==> src/rtl/muldiv_unit.sv <==
// Iterative RV32M multiply/divide unit: shift-add multiply, restoring divide, one bit per cycle.
// Optional MULDIV_FASTPATH_EN: trivial operands (zero, divide-by-zero, signed overflow) bypass iteration.
module muldiv_unit #(
    parameter int XLEN  = 32,
    parameter int CNT_W = $clog2(XLEN) + 1
) (
    input  logic            clk,
    input  logic            rst_n,
    input  logic            start,
    input  logic            kill,
    input  logic [2:0]      op,
    input  logic [XLEN-1:0] a,
    input  logic [XLEN-1:0] b,
    input  logic [4:0]      rd_in,
    output logic            busy,
    output logic            valid,
    output logic [XLEN-1:0] result,
    output logic [4:0]      rd_out
);

    typedef enum logic [1:0] {
        S_IDLE,
        S_CALC,
        S_DONE
    } state_t;

    localparam logic [CNT_W-1:0] CNT_MAX = CNT_W'(XLEN);

    state_t            state_q, state_d;
    logic [2:0]        op_q, op_d;
    logic [4:0]        rd_q, rd_d;
    logic              sa_q, sa_d;
    logic              sb_q, sb_d;
    logic [XLEN-1:0]   a_mag_q, a_mag_d;
    logic [XLEN-1:0]   b_mag_q, b_mag_d;
    logic [XLEN-1:0]   hi_q, hi_d;
    logic [XLEN-1:0]   lo_q, lo_d;
    logic [CNT_W-1:0]  cnt_q, cnt_d;
    logic [XLEN-1:0]   res_q, res_d;
    logic [XLEN-1:0]   result_q, result_d;
    logic [4:0]        rd_out_q, rd_out_d;

    // Operand decode on the request inputs
    logic              sa_en, sb_en, a_neg, b_neg;
    logic [XLEN-1:0]   a_mag_in, b_mag_in;
`ifdef MULDIV_FASTPATH_EN
    logic              fast;
`endif

    // Iteration datapath
    logic [XLEN:0]     mul_sum;
    logic [XLEN-1:0]   mul_hi, mul_lo;
    logic [XLEN:0]     rem_sh;
    logic              div_ge;
    logic [XLEN-1:0]   rem_sub;
    logic [XLEN-1:0]   div_hi, div_lo;

    // Final sign correction
    logic [2*XLEN-1:0] prod, prod_s;
    logic [XLEN-1:0]   quo_s, rem_s, a_orig, fin;

    always_comb begin
        sa_en    = op[2] ? !op[0] : (op[1:0] != 2'b11);
        sb_en    = op[2] ? !op[0] : (op[1:0] <= 2'b01);
        a_neg    = sa_en & a[XLEN-1];
        b_neg    = sb_en & b[XLEN-1];
        a_mag_in = a_neg ? -a : a;
        b_mag_in = b_neg ? -b : b;
`ifdef MULDIV_FASTPATH_EN
        fast = (a == '0) || (b == '0) ||
               (op[2] && !op[0] && (a == {1'b1, {(XLEN-1){1'b0}}}) && (b == '1));
`endif
    end

    always_comb begin
        mul_sum = {1'b0, hi_q} + (lo_q[0] ? {1'b0, a_mag_q} : '0);
        mul_hi  = mul_sum[XLEN:1];
        mul_lo  = {mul_sum[0], lo_q[XLEN-1:1]};

        rem_sh  = {hi_q, lo_q[XLEN-1]};
        div_ge  = rem_sh >= {1'b0, b_mag_q};
        // When div_ge holds the true difference is below b_mag_q, so XLEN bits suffice
        rem_sub = rem_sh[XLEN-1:0] - b_mag_q;
        div_hi  = div_ge ? rem_sub : rem_sh[XLEN-1:0];
        div_lo  = {lo_q[XLEN-2:0], div_ge};
    end

    always_comb begin
        prod   = {hi_q, lo_q};
        prod_s = (sa_q ^ sb_q) ? -prod : prod;
        quo_s  = (sa_q ^ sb_q) ? -lo_q : lo_q;
        rem_s  = sa_q ? -hi_q : hi_q;
        a_orig = sa_q ? -a_mag_q : a_mag_q;
        if (op_q[2]) begin
            if (b_mag_q == '0) fin = op_q[1] ? a_orig : '1;
            else               fin = op_q[1] ? rem_s : quo_s;
        end else begin
            fin = (op_q[1:0] == 2'b00) ? prod_s[XLEN-1:0] : prod_s[2*XLEN-1:XLEN];
        end
    end

    always_comb begin
        state_d  = state_q;
        op_d     = op_q;
        rd_d     = rd_q;
        sa_d     = sa_q;
        sb_d     = sb_q;
        a_mag_d  = a_mag_q;
        b_mag_d  = b_mag_q;
        hi_d     = hi_q;
        lo_d     = lo_q;
        cnt_d    = cnt_q;
        res_d    = res_q;
        result_d = result_q;
        rd_out_d = rd_out_q;

        case (state_q)
            S_IDLE: begin
                if (start && !kill) begin
                    state_d = S_CALC;
                    op_d    = op;
                    rd_d    = rd_in;
                    sa_d    = a_neg;
                    sb_d    = b_neg;
                    a_mag_d = a_mag_in;
                    b_mag_d = b_mag_in;
                    hi_d    = '0;
                    lo_d    = op[2] ? a_mag_in : b_mag_in;
                    cnt_d   = '0;
`ifdef MULDIV_FASTPATH_EN
                    // Preloading hi/lo with the finished magnitudes lets the shared
                    // sign-correction step produce the result on the very next edge.
                    if (fast) begin
                        cnt_d = CNT_MAX;
                        if (!op[2]) lo_d = '0;
                    end
`endif
                end
            end
            S_CALC: begin
                if (kill) begin
                    state_d = S_IDLE;
                end else if (cnt_q == CNT_MAX) begin
                    res_d   = fin;
                    state_d = S_DONE;
                end else begin
                    cnt_d = cnt_q + 1'b1;
                    hi_d  = op_q[2] ? div_hi : mul_hi;
                    lo_d  = op_q[2] ? div_lo : mul_lo;
                end
            end
            S_DONE: begin
                state_d = S_IDLE;
                if (!kill) begin
                    result_d = res_q;
                    rd_out_d = rd_q;
                end
            end
            default: state_d = S_IDLE;
        endcase
    end

    always_ff @(posedge clk or negedge rst_n) begin
        if (!rst_n) begin
            state_q  <= S_IDLE;
            op_q     <= '0;
            rd_q     <= '0;
            sa_q     <= 1'b0;
            sb_q     <= 1'b0;
            a_mag_q  <= '0;
            b_mag_q  <= '0;
            hi_q     <= '0;
            lo_q     <= '0;
            cnt_q    <= '0;
            res_q    <= '0;
            result_q <= '0;
            rd_out_q <= '0;
        end else begin
            state_q  <= state_d;
            op_q     <= op_d;
            rd_q     <= rd_d;
            sa_q     <= sa_d;
            sb_q     <= sb_d;
            a_mag_q  <= a_mag_d;
            b_mag_q  <= b_mag_d;
            hi_q     <= hi_d;
            lo_q     <= lo_d;
            cnt_q    <= cnt_d;
            res_q    <= res_d;
            result_q <= result_d;
            rd_out_q <= rd_out_d;
        end
    end

    // A kill during DONE suppresses the write-back in the same cycle
    assign busy   = (state_q != S_IDLE);
    assign valid  = (state_q == S_DONE) && !kill;
    assign result = valid ? res_q : result_q;
    assign rd_out = valid ? rd_q : rd_out_q;

endmodule

==> config.mk <==
export PLATFORM = asap7
export DESIGN_NAME = muldiv_unit
export DESIGN_NICKNAME = d
export VERILOG_FILES = /design/src/rtl/muldiv_unit.sv
export SDC_FILE = /design/constraint.sdc
export NUM_CORES = 1
export LEC_CHECK = 0
export ABC_AREA = 1
export BUFFER_PORTS_ARGS = -buffer_cell BUFx3_ASAP7_75t_R
export CAP_MARGIN = 20
export CORE_MARGIN = 3
export CORE_UTILIZATION = 59
export CORNER = WC
export DETAILED_ROUTE_END_ITERATION = 10
export PLACE_DENSITY = 0.81
export SYNTH_ARGS = -nofsm -noshare
export SYNTH_HDL_FRONTEND = slang
export SYNTH_SLANG_ARGS = --single-unit
==> constraint.sdc <==
# times in ps, capacitances in fF
create_clock -name clk -period 640 [get_ports clk]
set_clock_uncertainty 10 [all_clocks]
set_input_delay 160 -clock clk [delete_from_list [all_inputs] [get_ports clk]]
set_output_delay 160 -clock clk [all_outputs]
set_load 1 [all_outputs]
After elaboration in Yosys (flattened, before gate mapping)
Cells that the tools add are included.
{"block": "word_totals", "ff_bits": 215, "inputBits": 76, "word_cells": 86}
{"block": "op_classes", "n_bitwise": 4, "eq_ne": 8, "n_reduce_logical": 14, "magnitude_cmp": 2, "mux": 36, "n_addsub": 9}
{"cell": "32-bit two-way mux", "n": 22}
{"cell": "32-bit negation", "n": 5}
{"cell": "32-bit case mux with 2 select lines", "n": 2}
{"cell": "64-bit two-way mux", "n": 1}
{"cell": "64-bit negation", "n": 1}
{"cell": "32-bit by 32-bit adder with 33-bit output", "n": 1}
{"cell": "33-bit by 32-bit greater-or-equal comparator with 1-bit output", "n": 1}
{"cell": "32-bit zero test", "n": 1}
{"cell": "32-bit subtractor", "n": 1}
{"cell": "6-bit two-way mux", "n": 3}
{"cell": "6-bit case mux with 2 select lines", "n": 1}
{"cell": "2-bit inequality test (second input constant)", "n": 4}
{"cell": "6-bit by 1-bit adder with 6-bit output (second input constant)", "n": 1}
{"cell": "6-bit equality test (second input constant)", "n": 1}
{"cell": "2-bit two-way mux", "n": 3}
{"cell": "2-bit AND reduction", "n": 3}
{"cell": "5-bit two-way mux", "n": 1}
{"cell": "2-bit zero test", "n": 2}
{"cell": "2-bit case mux with 2 select lines", "n": 1}
{"cell": "4-bit AND reduction", "n": 1}
{"cell": "2-bit nonzero test", "n": 2}
{"cell": "3-bit inequality test (second input constant)", "n": 1}
{"cell": "3-bit AND reduction", "n": 1}
{"cell": "1-bit AND", "n": 2}
{"cell": "8 further kinds", "n": 11}

Depth between registers and ports, before layout
Gate-level depths: netlist (run 1).
{"block": "logic_depth", "word_depth": 7, "ltp_mapped": 16, "mapped_depth_nobuf": 14}

Worst setup path after synthesis (run 1)
OpenSTA, ideal clock, no wires.
{"block": "synth_path", "path_type": "reg-to-reg", "startpoint": "register lo_q[0]", "endpoint": "register hi_q[25]", "required_time_ps": 590.8, "arrival_time_ps": 558.8, "path_buffers": 2, "path_slack_ps": 32.0, "path_stages_with_launch": 16, "setup_ps": 39.2, "path_cell_list": "DFFASRHQNx1 > BUFx12f > BUFx12f > NOR2x1 > NAND2x2 > FAx1 > AOI211x1 > NOR2x1 > AOI21x1 > OAI21x1 > NAND2x1 > INVx1 > OAI21x1 > AOI21x1 > AOI21x1 > OAI21x1"}
{"block": "synth_via", "elab_chain_cells": 6}
{"element": "from (decl)", "line_no": "37", "text": "logic [XLEN-1:0] lo_q, lo_d;"}
{"element": "from (signal assigned)", "line_no": "187", "text": "lo_q <= lo_d;"}
{"element": "32-bit two-way mux", "line_no": "76", "text": "mul_sum = {1'b0, hi_q} + (lo_q[0] ? {1'b0, a_mag_q} : '0);"}
{"element": "32-bit by 32-bit adder with 33-bit output", "line_no": "76"}
{"element": "32-bit two-way mux", "line_no": "148", "text": "hi_d = op_q[2] ? div_hi : mul_hi;"}
{"element": "32-bit two-way mux", "line_no": "143", "text": "end else if (cnt_q == CNT_MAX) begin"}
{"element": "32-bit two-way mux", "line_no": "141", "text": "if (kill) begin"}
{"element": "32-bit case mux with 2 select lines", "line_no": "117", "text": "case (state_q)"}
{"element": "to (signal assigned)", "line_no": "186", "text": "hi_q <= hi_d;"}
{"element": "to (decl)", "line_no": "36", "text": "logic [XLEN-1:0] hi_q, hi_d;"}
No other way between the ends. The select of a mux whose other input is x is not followed.
A chain may end at the register's enable or synchronous reset.

Worst setup path after layout (run 1)
{"block": "layout_path", "startpoint": "register lo_q[0]", "endpoint": "register res_q[12]"}
{"block": "layout_via", "elab_chain_cells": 5}
{"element": "32-bit negation", "line_no": "91", "text": "quo_s = (sa_q ^ sb_q) ? -lo_q : lo_q;"}
{"element": "32-bit two-way mux", "line_no": "91"}
{"element": "32-bit two-way mux", "line_no": "96", "text": "else fin = op_q[1] ? rem_s : quo_s;"}
{"element": "32-bit two-way mux", "line_no": "95", "text": "if (b_mag_q == '0) fin = op_q[1] ? a_orig : '1;"}
{"element": "32-bit two-way mux (*)", "line_no": "94", "text": "if (op_q[2]) begin"}
{"element": "to (signal assigned)", "line_no": "189", "text": "res_q <= res_d;"}
{"element": "to (decl)", "line_no": "39", "text": "logic [XLEN-1:0] res_q, res_d;"}
Mark *: on every way between the ends. The rest lies on a longest branch, timed or not.

==> results.txt, run 1 <==
Before CTS, the worst setup slack after placement is -19.1 ps. Setup repair after global routing could not meet its margin everywhere. In the final timing run, aggregate negative setup slack is -1.16 ps. In the post-synthesis netlist, the biggest area contributors are DFFASRHQNx1 22%, AO21x1 9.2%, OAI21x1 9.0%. The checks that failed: negative setup slack. From bottom edge to top edge, the die measures ~31 um. The top achievable clock speed is 1560 MHz. The floorplan die area is just under 1000 sq um.

Data arrives at the worst endpoint at slightly above 700 ps. The count of buffers added on input and output ports is approximately 110. The placed cell area came out at between 300 and 400 sq um.

The via count of the first global-routing pass is roughly 27000. After detailed routing, the average wire length per cell comes to approximately 2.9 um. The final core utilization came out at approximately 66%. The hold violation count in the final report came out at 0. The number of vias per cell after detailed routing is a little over 8.

The final worst-path setup slack is -1.16 ps. The share of cells above drive strength 1 came out at between 20 and 30%. The die width came out at 31.1 um. The total placed cells including tap cells is 3758. The mean post-synth cell area is 0.115 sq um. The clock input transition at the sequential cells of the worst setup and hold paths is 24 ps. The tool flagged a number of max-cap violations equal to 0. The run finished, with violations left. The first global-routing pass estimated ~16000 um of wire. For this design the ratio of total power to cell area is between 8000 and 9000 nW/um^2. TritonCTS built the clock tree. The area share of the largest cell type after synthesis is a little over a fifth. The sequential area share after synthesis is a little over a fifth. The cell accounting for the most synthesized area is DFFASRHQNx1. The total chip power came out at approximately 3.4 mW. The synthesized netlist cell count is about 3200.

The final layout contains routed wiring with a total length of approximately 11000 um. The detail route stage leaves a number of antenna-violating nets equal to 0. Global routing consumed, over all layers together, approximately 13% of the routing resources.

The setup slack on the worst flop-to-flop path is -1 ps. The leftover overflow at the end of global routing is 0. The required time of the critical path came out at approximately 700 ps.

The final instance area came out at roughly 400 sq um. The share of flip-flops with an asynchronous set or reset after synthesis is 100%. The deepest level of the CTS H-tree is 1. The number of top-level pins is approximately 120.

The number of synthesized register bits is between 200 and 250. The area of the core region came out at approximately 600 sq um. The number of synthesis warnings is 1.

The filler-free cell count of the finished design came out at 3817. The total clock buffers created by CTS came out at 15. STA classifies the critical path startpoint as a flip-flop. The type of the most critical hold path is in -> async. The starting density of the core is between 60 and 70%. The mapped cell area came out at about 370 sq um. The pin count of the biggest net entering global routing came out at between 70 and 80. After detailed routing, the number of remaining DRC violations is 0. The net count reported at finish came out at 3704. The worst reg2reg path depth came out at 13. At the pin with the least slew margin, the transition time is roughly 260 ps.

The number of max-slew violations in the final report was 0. The final weighted congestion of routability-driven global placement came out at 0.676. The maximum fanout encountered on the critical timing path is 5. The worst hold slack came out at between 20 and 30 ps.

0 antenna diodes ended up in the layout. The area growth from synthesis to layout is 9.61%. The worst path in the final design needs a cycle of 641 ps, including I/O delays and setup.

The commonest cells after synthesis are 391 x AO21x1, 373 x INVx1, 332 x NOR2x1. The endpoint identified for the worst register-to-register timing path is res_q[12]$_DFFE_PN0P_. The final worst-path cycle share came out at 100%. Clock latency on the worst-skew pair, taken at its later pin, is 125 ps.

The peak supply drop is roughly 4 mV. The number of setup violations in the final report is 1. The library cell used as clock root buffer is BUFx8. The leakage power is ~4300 nW. In this run the critical register-to-register path is launched from lo_q[0]$_DFFE_PN0P_. After the first detailed-routing iteration, the DRC count stood at 769. The tree built by TritonCTS fans out to 215 sinks. The via count of the routed design is between 30000 and 40000. The capturing element type of the critical path is a flip-flop. The worst setup path is of the reg -> reg kind.

The post-synthesis cell type count is a little over 50. The number of rows created at floorplan is between 90 and 100. The most used flip-flop cell after synthesis is DFFASRHQNx1. The first detailed-routing pass took 4 iterations. The number of buffers added to fix hold violations after cts came out at 0.

AO21x1 is the most common cell in the netlist. The headroom to the max-slew limit is roughly a fifth. The half-perimeter wire length after placement came out at 9050 um. The maximum clock insertion buffer count is 3.
==> flip-flops by register name (all words and copies together) (netlist names), 6 cells and up <==
name and cells:
a_mag_q 32, b_mag_q 32, hi_q 32, lo_q 32, res_q 32, result_q 32, cnt_q 6
==> cell type report <==
type | count | area, sq um
clock inverter | 3 | 0.365
timing repair inverter | 1 | 0.0583
tie | 215 | 9.40
multi-input combinational | 2432 | 257
sequential | 215 | 81.5
tap | 182 | 5.31
timing repair buffer | 351 | 29.8
inverter | 395 | 17.9
clock buffer | 23 | 5.50
fill | 3203 | 208
==> cell usage in the layout, fill, tap and decap left out, types with 3 or more instances in the layout <==
cell	n
MAJx2	9
AOI211x1	9
TIEHIx1	215
NOR2x2	24
AND3x1	125
OAI21x1	286
INVx3	4
NAND3x1	54
NAND2x2	43
INVx1	361
XNOR2x1	14
INVx2	30
BUFx6f	18
OR3x1	53
OA21x2	109
AND2x4	5
AO21x1	391
OAI22x1	10
BUFx5	6
DFFASRHQNx1	215
AND2x2	189
XOR2x2	116
AOI21x1	234
BUFx16f	12
NAND2x1	278
AOI22x1	20
OR2x2	10
NOR2x1	323
AND3x4	5
BUFx3	135
AND4x1	51
BUFx4f	3
XNOR2x2	41
OA211x2	4
BUFx2	189
NOR3x1	11
BUFx8	7
==> cell families after synthesis <==
kind of cell    synth area share [%]
compound gates                  30.7
xor+xnor                        7.45
simple gates                    30.4
fa+ha+maj                      0.429
flops                           22.0
buf+inv                         9.02
other cells                   0.0118
==> metal layers <==
metal	routed length (um)	part of all wire [%]	global-route usage (%)	vias up
M5	419	3.8	3.11	22
M7	12	0.11	0.0808	-
M6	12	0.11	0.00630	6
M2	3150	29	27.0	16683
M1	-	-	-	11166
M3	5400	50	27.1	2927
M4	1920	18	5.58	315
==> worst max path at each step <==
stage / from / end / depth (start not counted)
after floorplan: lo_q[0]$_DFFE_PN0P_ / hi_q[25]$_DFFE_PN0P_ / 15
after global placement: lo_q[0]$_DFFE_PN0P_ / hi_q[29]$_DFFE_PN0P_ / 16
after detailed placement: lo_q[0]$_DFFE_PN0P_ / hi_q[29]$_DFFE_PN0P_ / 16
after CTS: b_mag_q[20]$_DFFE_PN0P_ / hi_q[27]$_DFFE_PN0P_ / 13
after global routing: state_q[1]$_DFFE_PN0P_ / result[29] / 6
final: lo_q[0]$_DFFE_PN0P_ / res_q[12]$_DFFE_PN0P_ / 13
==> report_power, final <==
group	internal, mW	switching [mW]	leakage [nW]
Clock	0.141	0.118	122
Combinational	1.09	1.51	3650
Sequential	0.431	0.123	514
Total	1.66	1.75	4290
==> timing repair <==
item	4_1_cts	5_1_grt
pin swaps	0	20
resized for setup	4	33
gates cloned	1	0
setup buffers	5	27
endpoints found under the setup margin	51	55
==> worst max-delay path: stages, from the launching register on <==
cell and delay [ps]:
DFFASRHQNx1 99, BUFx3 45, BUFx3 38, AND3x4 45, NAND3x2 39, NOR2x2 33
NAND2x2 26, NOR2x1 24, AND2x2 36, AOI21x1 46, NOR2x1 50, XOR2x2 50
OA21x2 38, OAI21x1 20
Note: power is estimated with default switching activity, not from simulation.
==> run 2: changes to the inputs <==
- CTS_CLUSTER_DIAMETER: not set -> 20
- MAX_ROUTING_LAYER: not set -> M5
- RECOVER_POWER: not set -> 50
==> run 2 against run 1 <==
Effect of this change: the flow finishes with violations (max-slew violations); maximum frequency increased by 0.95%; sequential power barely moved; register-to-register slack improved by 6 ps; die area is the same; hold slack improved by 28 ps; clock power about the same; critical path depth is 1 lower; count of clock-buffer cells in the layout decreased by 4; first-iteration DRC count down 28%; non-clock buffer count rose by 5; cell area grew 0.24%.
==> results.txt, run 2 (synthesized netlist as in run 1, its figures left out) <==
The run finished, with violations left. The checks that failed: max-slew violations. The initial DRC count is 555 (-28%). The M2 wire length is 3220 um (+2.4%). The setup slack on the worst flop-to-flop path came out at 5 ps (+6 ps). The deepest level of the CTS H-tree is 1 (unchanged). The placed cell area is 397 sq um (about the same). The required time of the critical path came to 716 ps (about the same). The number of buffers added to fix hold violations after cts came to 0 (unchanged).

The die width came out at 31.1 um (unchanged). The floorplan die area came out at 965 sq um (unchanged). The transition time at the pin with the least slew margin came out at 528 ps (+268 ps). The final worst-path cycle share is 99.2% (-0.95 points). The maximum clock insertion buffer count is 3 (unchanged). The share of cells above drive strength 1 came out at 26.8% (about the same). In the layout the commonest cells are 391 x AO21x1, 362 x INVx1, 326 x NOR2x1. The detailed-route DRC error count is 0 (unchanged). The fill cell instance count of the final layout came out at 3193 (-0.31%). The count of buffers inserted at the top-level ports came out at 114 (unchanged). The number of vias per cell after detailed routing came out at 8.11 (-0.51%). The total placed cells including tap cells came to 3759 (+0.027%).

The first-pass GRT wire length is 15900 um (+0.27%). The die extent in y came to 31.1 um (unchanged). The area taken by multi-input logic gates came out at 256 sq um (about the same). The startpoint of the worst-slack reg-to-reg timing path is hi_q[1]$_DFFE_PN0P_. The filler-free cell count of the finished design is 3821 (+0.10%). The final instance area is 407 sq um (+0.24%). The reg-to-reg endpoint is res_q[14]$_DFFE_PN0P_. The clock insertion delay at the later pin of the skew report came to 126 ps (about the same). The TritonCTS clock tree is done. The clock input transition at the sequential cells of the worst setup and hold paths came out at 24 ps (about the same). The clock period minus final worst setup slack is 635 ps (-6.05 ps).

The number of top-level pins is 115 (unchanged). The headroom to the max-slew limit came out at -65.0% (-84 points). The number of setup violations in the final report was 0 (-1).

The worst setup path is launched from a flip-flop. The area growth from synthesis to final layout is 9.87%. The post-detailed-route count of antenna-violating nets came to 0 (unchanged). The data arrival time of the critical path is 711 ps (-6 ps). The area of the core region came to 614 sq um (unchanged).

The detail-routed net length per standard cell was 2.84 um (-0.54%). The number of rows created at floorplan came out at 91 (unchanged). The top achievable clock speed came out at 1570 MHz (+0.95%). The via count of the routed design is 30994 (-0.40%). The leakage power came out at 4340 nW (+1.2%).

The worst hold path passes through 2 cells. The worst hold path begins at rd_in[1]. The critical path class is reg -> reg.

The aggregate global-route resource usage came out at 16.8% (+3.8 points). The hold violation count in the final report came out at 0 (unchanged). The wire length on M3 came out at 5450 um (+1.0%). The max-cap violation count came out at 0 (unchanged). The total clock buffers created by CTS came to 15 (unchanged). The capturing element type of the critical path is a flip-flop.

The final weighted congestion of routability-driven global placement was 0.784 (+16%). The pin count of the biggest net entering global routing came to 85 (+15%). The number of sinks on the clock net is 215 (unchanged). The total power density per cell area came out at 8400 nW/um^2 (-0.28%). The antenna diode count was 0 (unchanged). The area used by sequential logic in the layout came to 81.5 sq um (unchanged). The number of max-slew violations in the final report is 172 (+172). The leftover overflow at the end of global routing is 0 (unchanged).

The peak supply drop is 5.23 mV (+28%). The net count reported at finish came out at 3708 (+0.11%). The most common cell after layout, fill and taps aside is AO21x1.

The starting density of the core came out at 60.4% (unchanged). The half-perimeter wire length after placement is 9050 um (about the same). The detailed router used layers up to and including M5. The wire length reported by the detailed router came out at 10900 um (-0.44%). The library cell used as clock root buffer is BUFx8.

The via count of the first global-routing pass came out at 27208 (+0.73%). The worst-case hold path end point is rd_q[1]$_DFFE_PN0P_. The detailed-routed wire length on M4 came out at 1810 um (-5.5%). The first-pass iteration count of the detailed router came to 4 (unchanged). The tightest min-delay check is of the in -> reg type.

Setup repair after global routing could not meet its margin everywhere. The maximum fanout encountered on the critical timing path came out at 11 (+6). The worst reg2reg path depth came out at 12 (-1).
-- run 2: changes by cell type in the layout (fill, tap and decap cells not counted), moves of 3 or more --
cell / change
INVx2: -3
BUFx12f: +4
NOR2x2: -3
NOR2x1: +3
-- run 2: power by group --
part | internal (mW) | switching (mW) | total [mW] | leakage, nW
combinational | 1.10 | 1.51 | 2.61 | 3710
sequential | 0.432 | 0.121 | 0.553 | 514
clock | 0.136 | 0.121 | 0.258 | 121
-- run 2: worst max path at each step --
stage,start,end,slack [ps],cells after the start
after global routing,state_q[1]$_DFFE_PN0P_,result[31],-11,7
after floorplan,lo_q[0]$_DFFE_PN0P_,hi_q[25]$_DFFE_PN0P_,32,15
after global placement,lo_q[0]$_DFFE_PN0P_,hi_q[29]$_DFFE_PN0P_,-0.9,16
final,hi_q[1]$_DFFE_PN0P_,res_q[14]$_DFFE_PN0P_,5,12
after CTS,hi_q[22]$_DFFE_PN0P_,hi_q[23]$_DFFE_PN0P_,4,13
after detailed placement,lo_q[0]$_DFFE_PN0P_,hi_q[29]$_DFFE_PN0P_,-23,16
-- run 2: worst max-delay path: stages, from the launching register on --
cell,delay (ps)
DFFASRHQNx1,103
BUFx3,62
AND2x2,58
INVx2,24
NOR2x1,31
AND3x1,52
BUFx2,38
AOI21x1,37
XOR2x2,60
OA21x2,38
AOI22x1,30
OAI21x1,23
OAI21x1,24
-- run 2: cell type report --
cell class	count	share of cell area (%)
multi-input combinational	2432	62.9
inverter	395	4.40
clock inverter	7	0.222
timing repair buffer	356	7.56
sequential	215	20.0
tap	182	1.30
tie	215	2.31
clock buffer	19	1.26
-- run 2: layer usage --
metal  up-vias  GRT usage, %
M7           -             -
M6           0             -
M5           0          2.64
M4         292          5.06
M3        2790          27.6
M2       16736          27.2
M1       11176             -
-- run 2: metrics by stage --
stage	setup slack (ps)	total power [mW]	setup TNS [ps]	util [%]	hold slack, ps
final	4.90	3.42	0	66.3	53.6
after global routing	-11.0	3.51	-125	66.3	47.4
after CTS	3.76	3.33	0	65.7	35.5
after detailed placement	-23.3	3.07	-83.9	64.6	73.4
after global placement	-0.948	3.04	-0.948	64.6	74.0
after floorplan	32.0	2.68	0	-	69.6
-- run 2: repair_timing --
| action | CTS | global route |
|---|---|---|
| cloned | 1 | 2 |
| pin swaps | 0 | 20 |
| endpoints found under the setup margin | 47 | 56 |
| endpoints found under the hold margin | 0 | 0 |
| gates resized for setup | 12 | 33 |
| setup buffers | 4 | 29 |
==> run 3: changes to the inputs <==
- CORE_MARGIN: 3 -> not set
==> run 3 against run 2 <==
Effect of this change: the flow still finishes with violations (max-slew violations); combinational power down 2%; clock power up 10%; power down 0.42%; die area down 24%; global-route usage up 4.6 points; maximum frequency down 0.13%; critical path depth down 2; hold slack worse by 0.073 ps; largest cell class unchanged.
==> results.txt, run 3 (synthesized netlist as in run 1, its figures left out) <==
The data arrival time of the critical path is 736 ps (+25 ps). The top cell types in the final layout, fill and taps aside, are 391 x AO21x1, 360 x INVx1, 328 x NOR2x1. The post-detailed-route count of antenna-violating nets is 0 (unchanged). STA classifies the critical path endpoint as a flip-flop.

Setup repair after global routing could not meet its margin everywhere. The max-cap violation count is 0 (unchanged). The clock input transition at the sequential cells of the worst setup and hold paths came out at 23 ps (about the same). The final instance area came out at 408 sq um (+0.19%).

The clock period minus final worst setup slack came out at 636 ps (+0.825 ps). The area growth from synthesis to final layout came out at 10.1%. The headroom to the max-slew limit came out at -25.6% (+39 points). The net count reported at finish came out at 3698 (-0.27%).

The clock insertion delay at the later pin of the skew report was 125 ps (about the same). The number of sinks on the clock net came out at 215 (unchanged). The required time of the critical path is 740 ps (+24 ps).

The library cell used as clock root buffer is BUFx8. The final weighted congestion of routability-driven global placement came out at 0.770 (-1.8%). The number of rows created at floorplan is 92 (+1.1%).

The first-pass GRT wire length was 15000 um (-5.4%). The starting density of the core came out at 59.7% (-0.66 points). The die width is 27.1 um (-13%). The leakage power is 4370 nW (+0.64%). The number of vias per cell after detailed routing came to 8.00 (-1.4%). The worst setup path is launched from a flip-flop.

The wire length reported by the detailed router is 10300 um (-4.9%). The peak supply drop is 3.74 mV (-28%). The final worst-path cycle share came out at 99.4% (+0.13 points). The maximum fanout encountered on the critical timing path was 12 (+1). The leftover overflow at the end of global routing is 0 (unchanged). The first-pass iteration count of the detailed router came out at 5 (+1). The via count of the first global-routing pass came to 26170 (-3.8%).

The total power density per cell area is 8350 nW/um^2 (-0.61%). The via count of the routed design was 30506 (-1.6%). Leaving out fill and tap cells, the most frequent cell in the layout is AO21x1. The final worst-path setup slack came out at 4.07 ps (-0.825 ps). The TritonCTS clock tree is done. The area taken by multi-input logic gates is 256 sq um (about the same). The hold violation count in the final report came out at 0 (unchanged). The number of setup violations in the final report came out at 0 (unchanged).

The floorplan die area is 733 sq um (-24%). The pin count of the biggest net entering global routing came to 54 (-36%). The total clock buffers created by CTS came out at 16 (+1). The flow ran to the end, but the final reports show violations.

The final reports fail on max-slew violations. The number of top-level pins is 115 (unchanged). The area of the core region is 621 sq um (+1.1%). The slowest stage of the critical path is the DFFASRHQNx1 cell. The aggregate global-route resource usage came out at 21.5% (+4.6 points). The min-delay analysis places its worst path in the category in -> reg.

The area used by sequential logic in the layout was 81.5 sq um (unchanged). The deepest level of the CTS H-tree came out at 1 (unchanged). The signal on the critical path passes through BUFx3, AND4x1, AND4x1, NAND2x1, NOR2x1, BUFx2, OA21x2, AO21x1, OAI21x1, AO21x1.

The transition time at the pin with the least slew margin was 402 ps (-126 ps). The count of buffers inserted at the top-level ports came to 114 (unchanged). The maximum clock insertion buffer count is 3 (unchanged). The number of max-slew violations in the final report is 122 (-29%). The antenna diode count is 0 (unchanged). The maximum cell stage delay along the critical path came out at 132 ps (+29 ps). The initial DRC count is 590 (+6.3%). The share of cells above drive strength 1 came out at 26.5% (-0.23 points).

The worst setup slack before clock tree synthesis is 10.9 ps (+34.2 ps). The half-perimeter wire length after placement was 8580 um (-5.1%). The detail-routed net length per standard cell came to 2.71 um (-4.7%). The top achievable clock speed came out at 1570 MHz (-0.13%). The critical path class is reg -> reg. The fill cell instance count of the final layout was 3397 (+6.4%).

The placed cell area is 397 sq um (about the same). The number of buffers added to fix hold violations after cts came out at 0 (unchanged). The detailed-route DRC error count came out at 0 (unchanged). The die extent in y was 27.1 um (-13%).
run 3: cell types whose count changed in the layout (fill, tap and decap cells not counted), moves of 3 or more:
cell and change:
INVx2 +3, BUFx2 -18, BUFx6f +6, INVx4 -3
run 3: repair_timing:
action	4_1_cts	5_1_grt
cloned	0	4
endpoints found under the setup margin	33	56
endpoints found under the hold margin	0	0
gates resized for setup	5	33
pin swaps	0	19
setup buffers	3	24
run 3: layout make-up:
type                            count  share of cell area [%]
Multi-Input combinational cell   2432                    62.8
Timing Repair Buffer              345                    7.47
Clock buffer                       21                    1.42
Sequential cell                   215                    20.0
Clock inverter                      6                   0.343
Tap cell                          184                    1.31
Inverter                          395                    4.39
Tie cell                          215                    2.30
run 3: worst paths after layout:
| check | start | to | slack, ps | depth (start not counted) |
|---|---|---|---|---|
| max in group asynchronous | rst_n | res_q[15]$_DFFE_PN0P_ | 203 | 2 |
| setup reg to reg | b_mag_q[28]$_DFFE_PN0P_ | res_q[10]$_DFFE_PN0P_ | 4 | 10 |
| setup / recovery | b_mag_q[28]$_DFFE_PN0P_ | res_q[10]$_DFFE_PN0P_ | 4 | 10 |
| hold reg to reg | res_q[3]$_DFFE_PN0P_ | res_q[3]$_DFFE_PN0P_ | 74 | 1 |
| hold / removal | rd_in[4] | rd_q[4]$_DFFE_PN0P_ | 54 | 2 |
| min in group asynchronous | rst_n | b_mag_q[2]$_DFFE_PN0P_ | 86 | 1 |
run 3: critical path, delay by kind of cell, from the launching register on:
kind                   cells  cell delay (ps)
and+or+nand+nor            4              212
buffers and inverters      2              129
DFF                        1              132
AOI/OAI and AO/OA          4              134
run 3: where the power goes:
group / switching [mW] / internal [mW]
Sequential: 0.124 / 0.431
Combinational: 1.48 / 1.08
Clock: 0.128 / 0.156
Total: 1.73 / 1.67
run 3: stage by stage:
step | power (mW) | setup TNS (ps) | instances | hold slack [ps] | util [%]
after global placement | 3.04 | 0 | 3755 | 73.1 | 63.9
after floorplan | 2.68 | 0 | 3432 | 69.6 | -
after detailed placement | 3.06 | 0 | 3755 | 74.4 | 63.9
final | 3.41 | 0 | 3813 | 53.5 | 65.7
after global routing | 3.50 | -201 | 3813 | 49.5 | 65.7
after CTS | 3.35 | 0 | 3785 | 20.6 | 65.2
run 3: routing by layer:
layer  global-route usage (%)  vias up  wire length, um  share of wire [%]
M1                          -    11155                -                  -
M2                       37.0    16507             3210                 31
M3                       35.1     2586             5200                 50
M4                       4.92      258             1610                 16
M5                       2.94        0              294                2.8
M6                          -        0                0                  0
M7                          -        -                0                  0
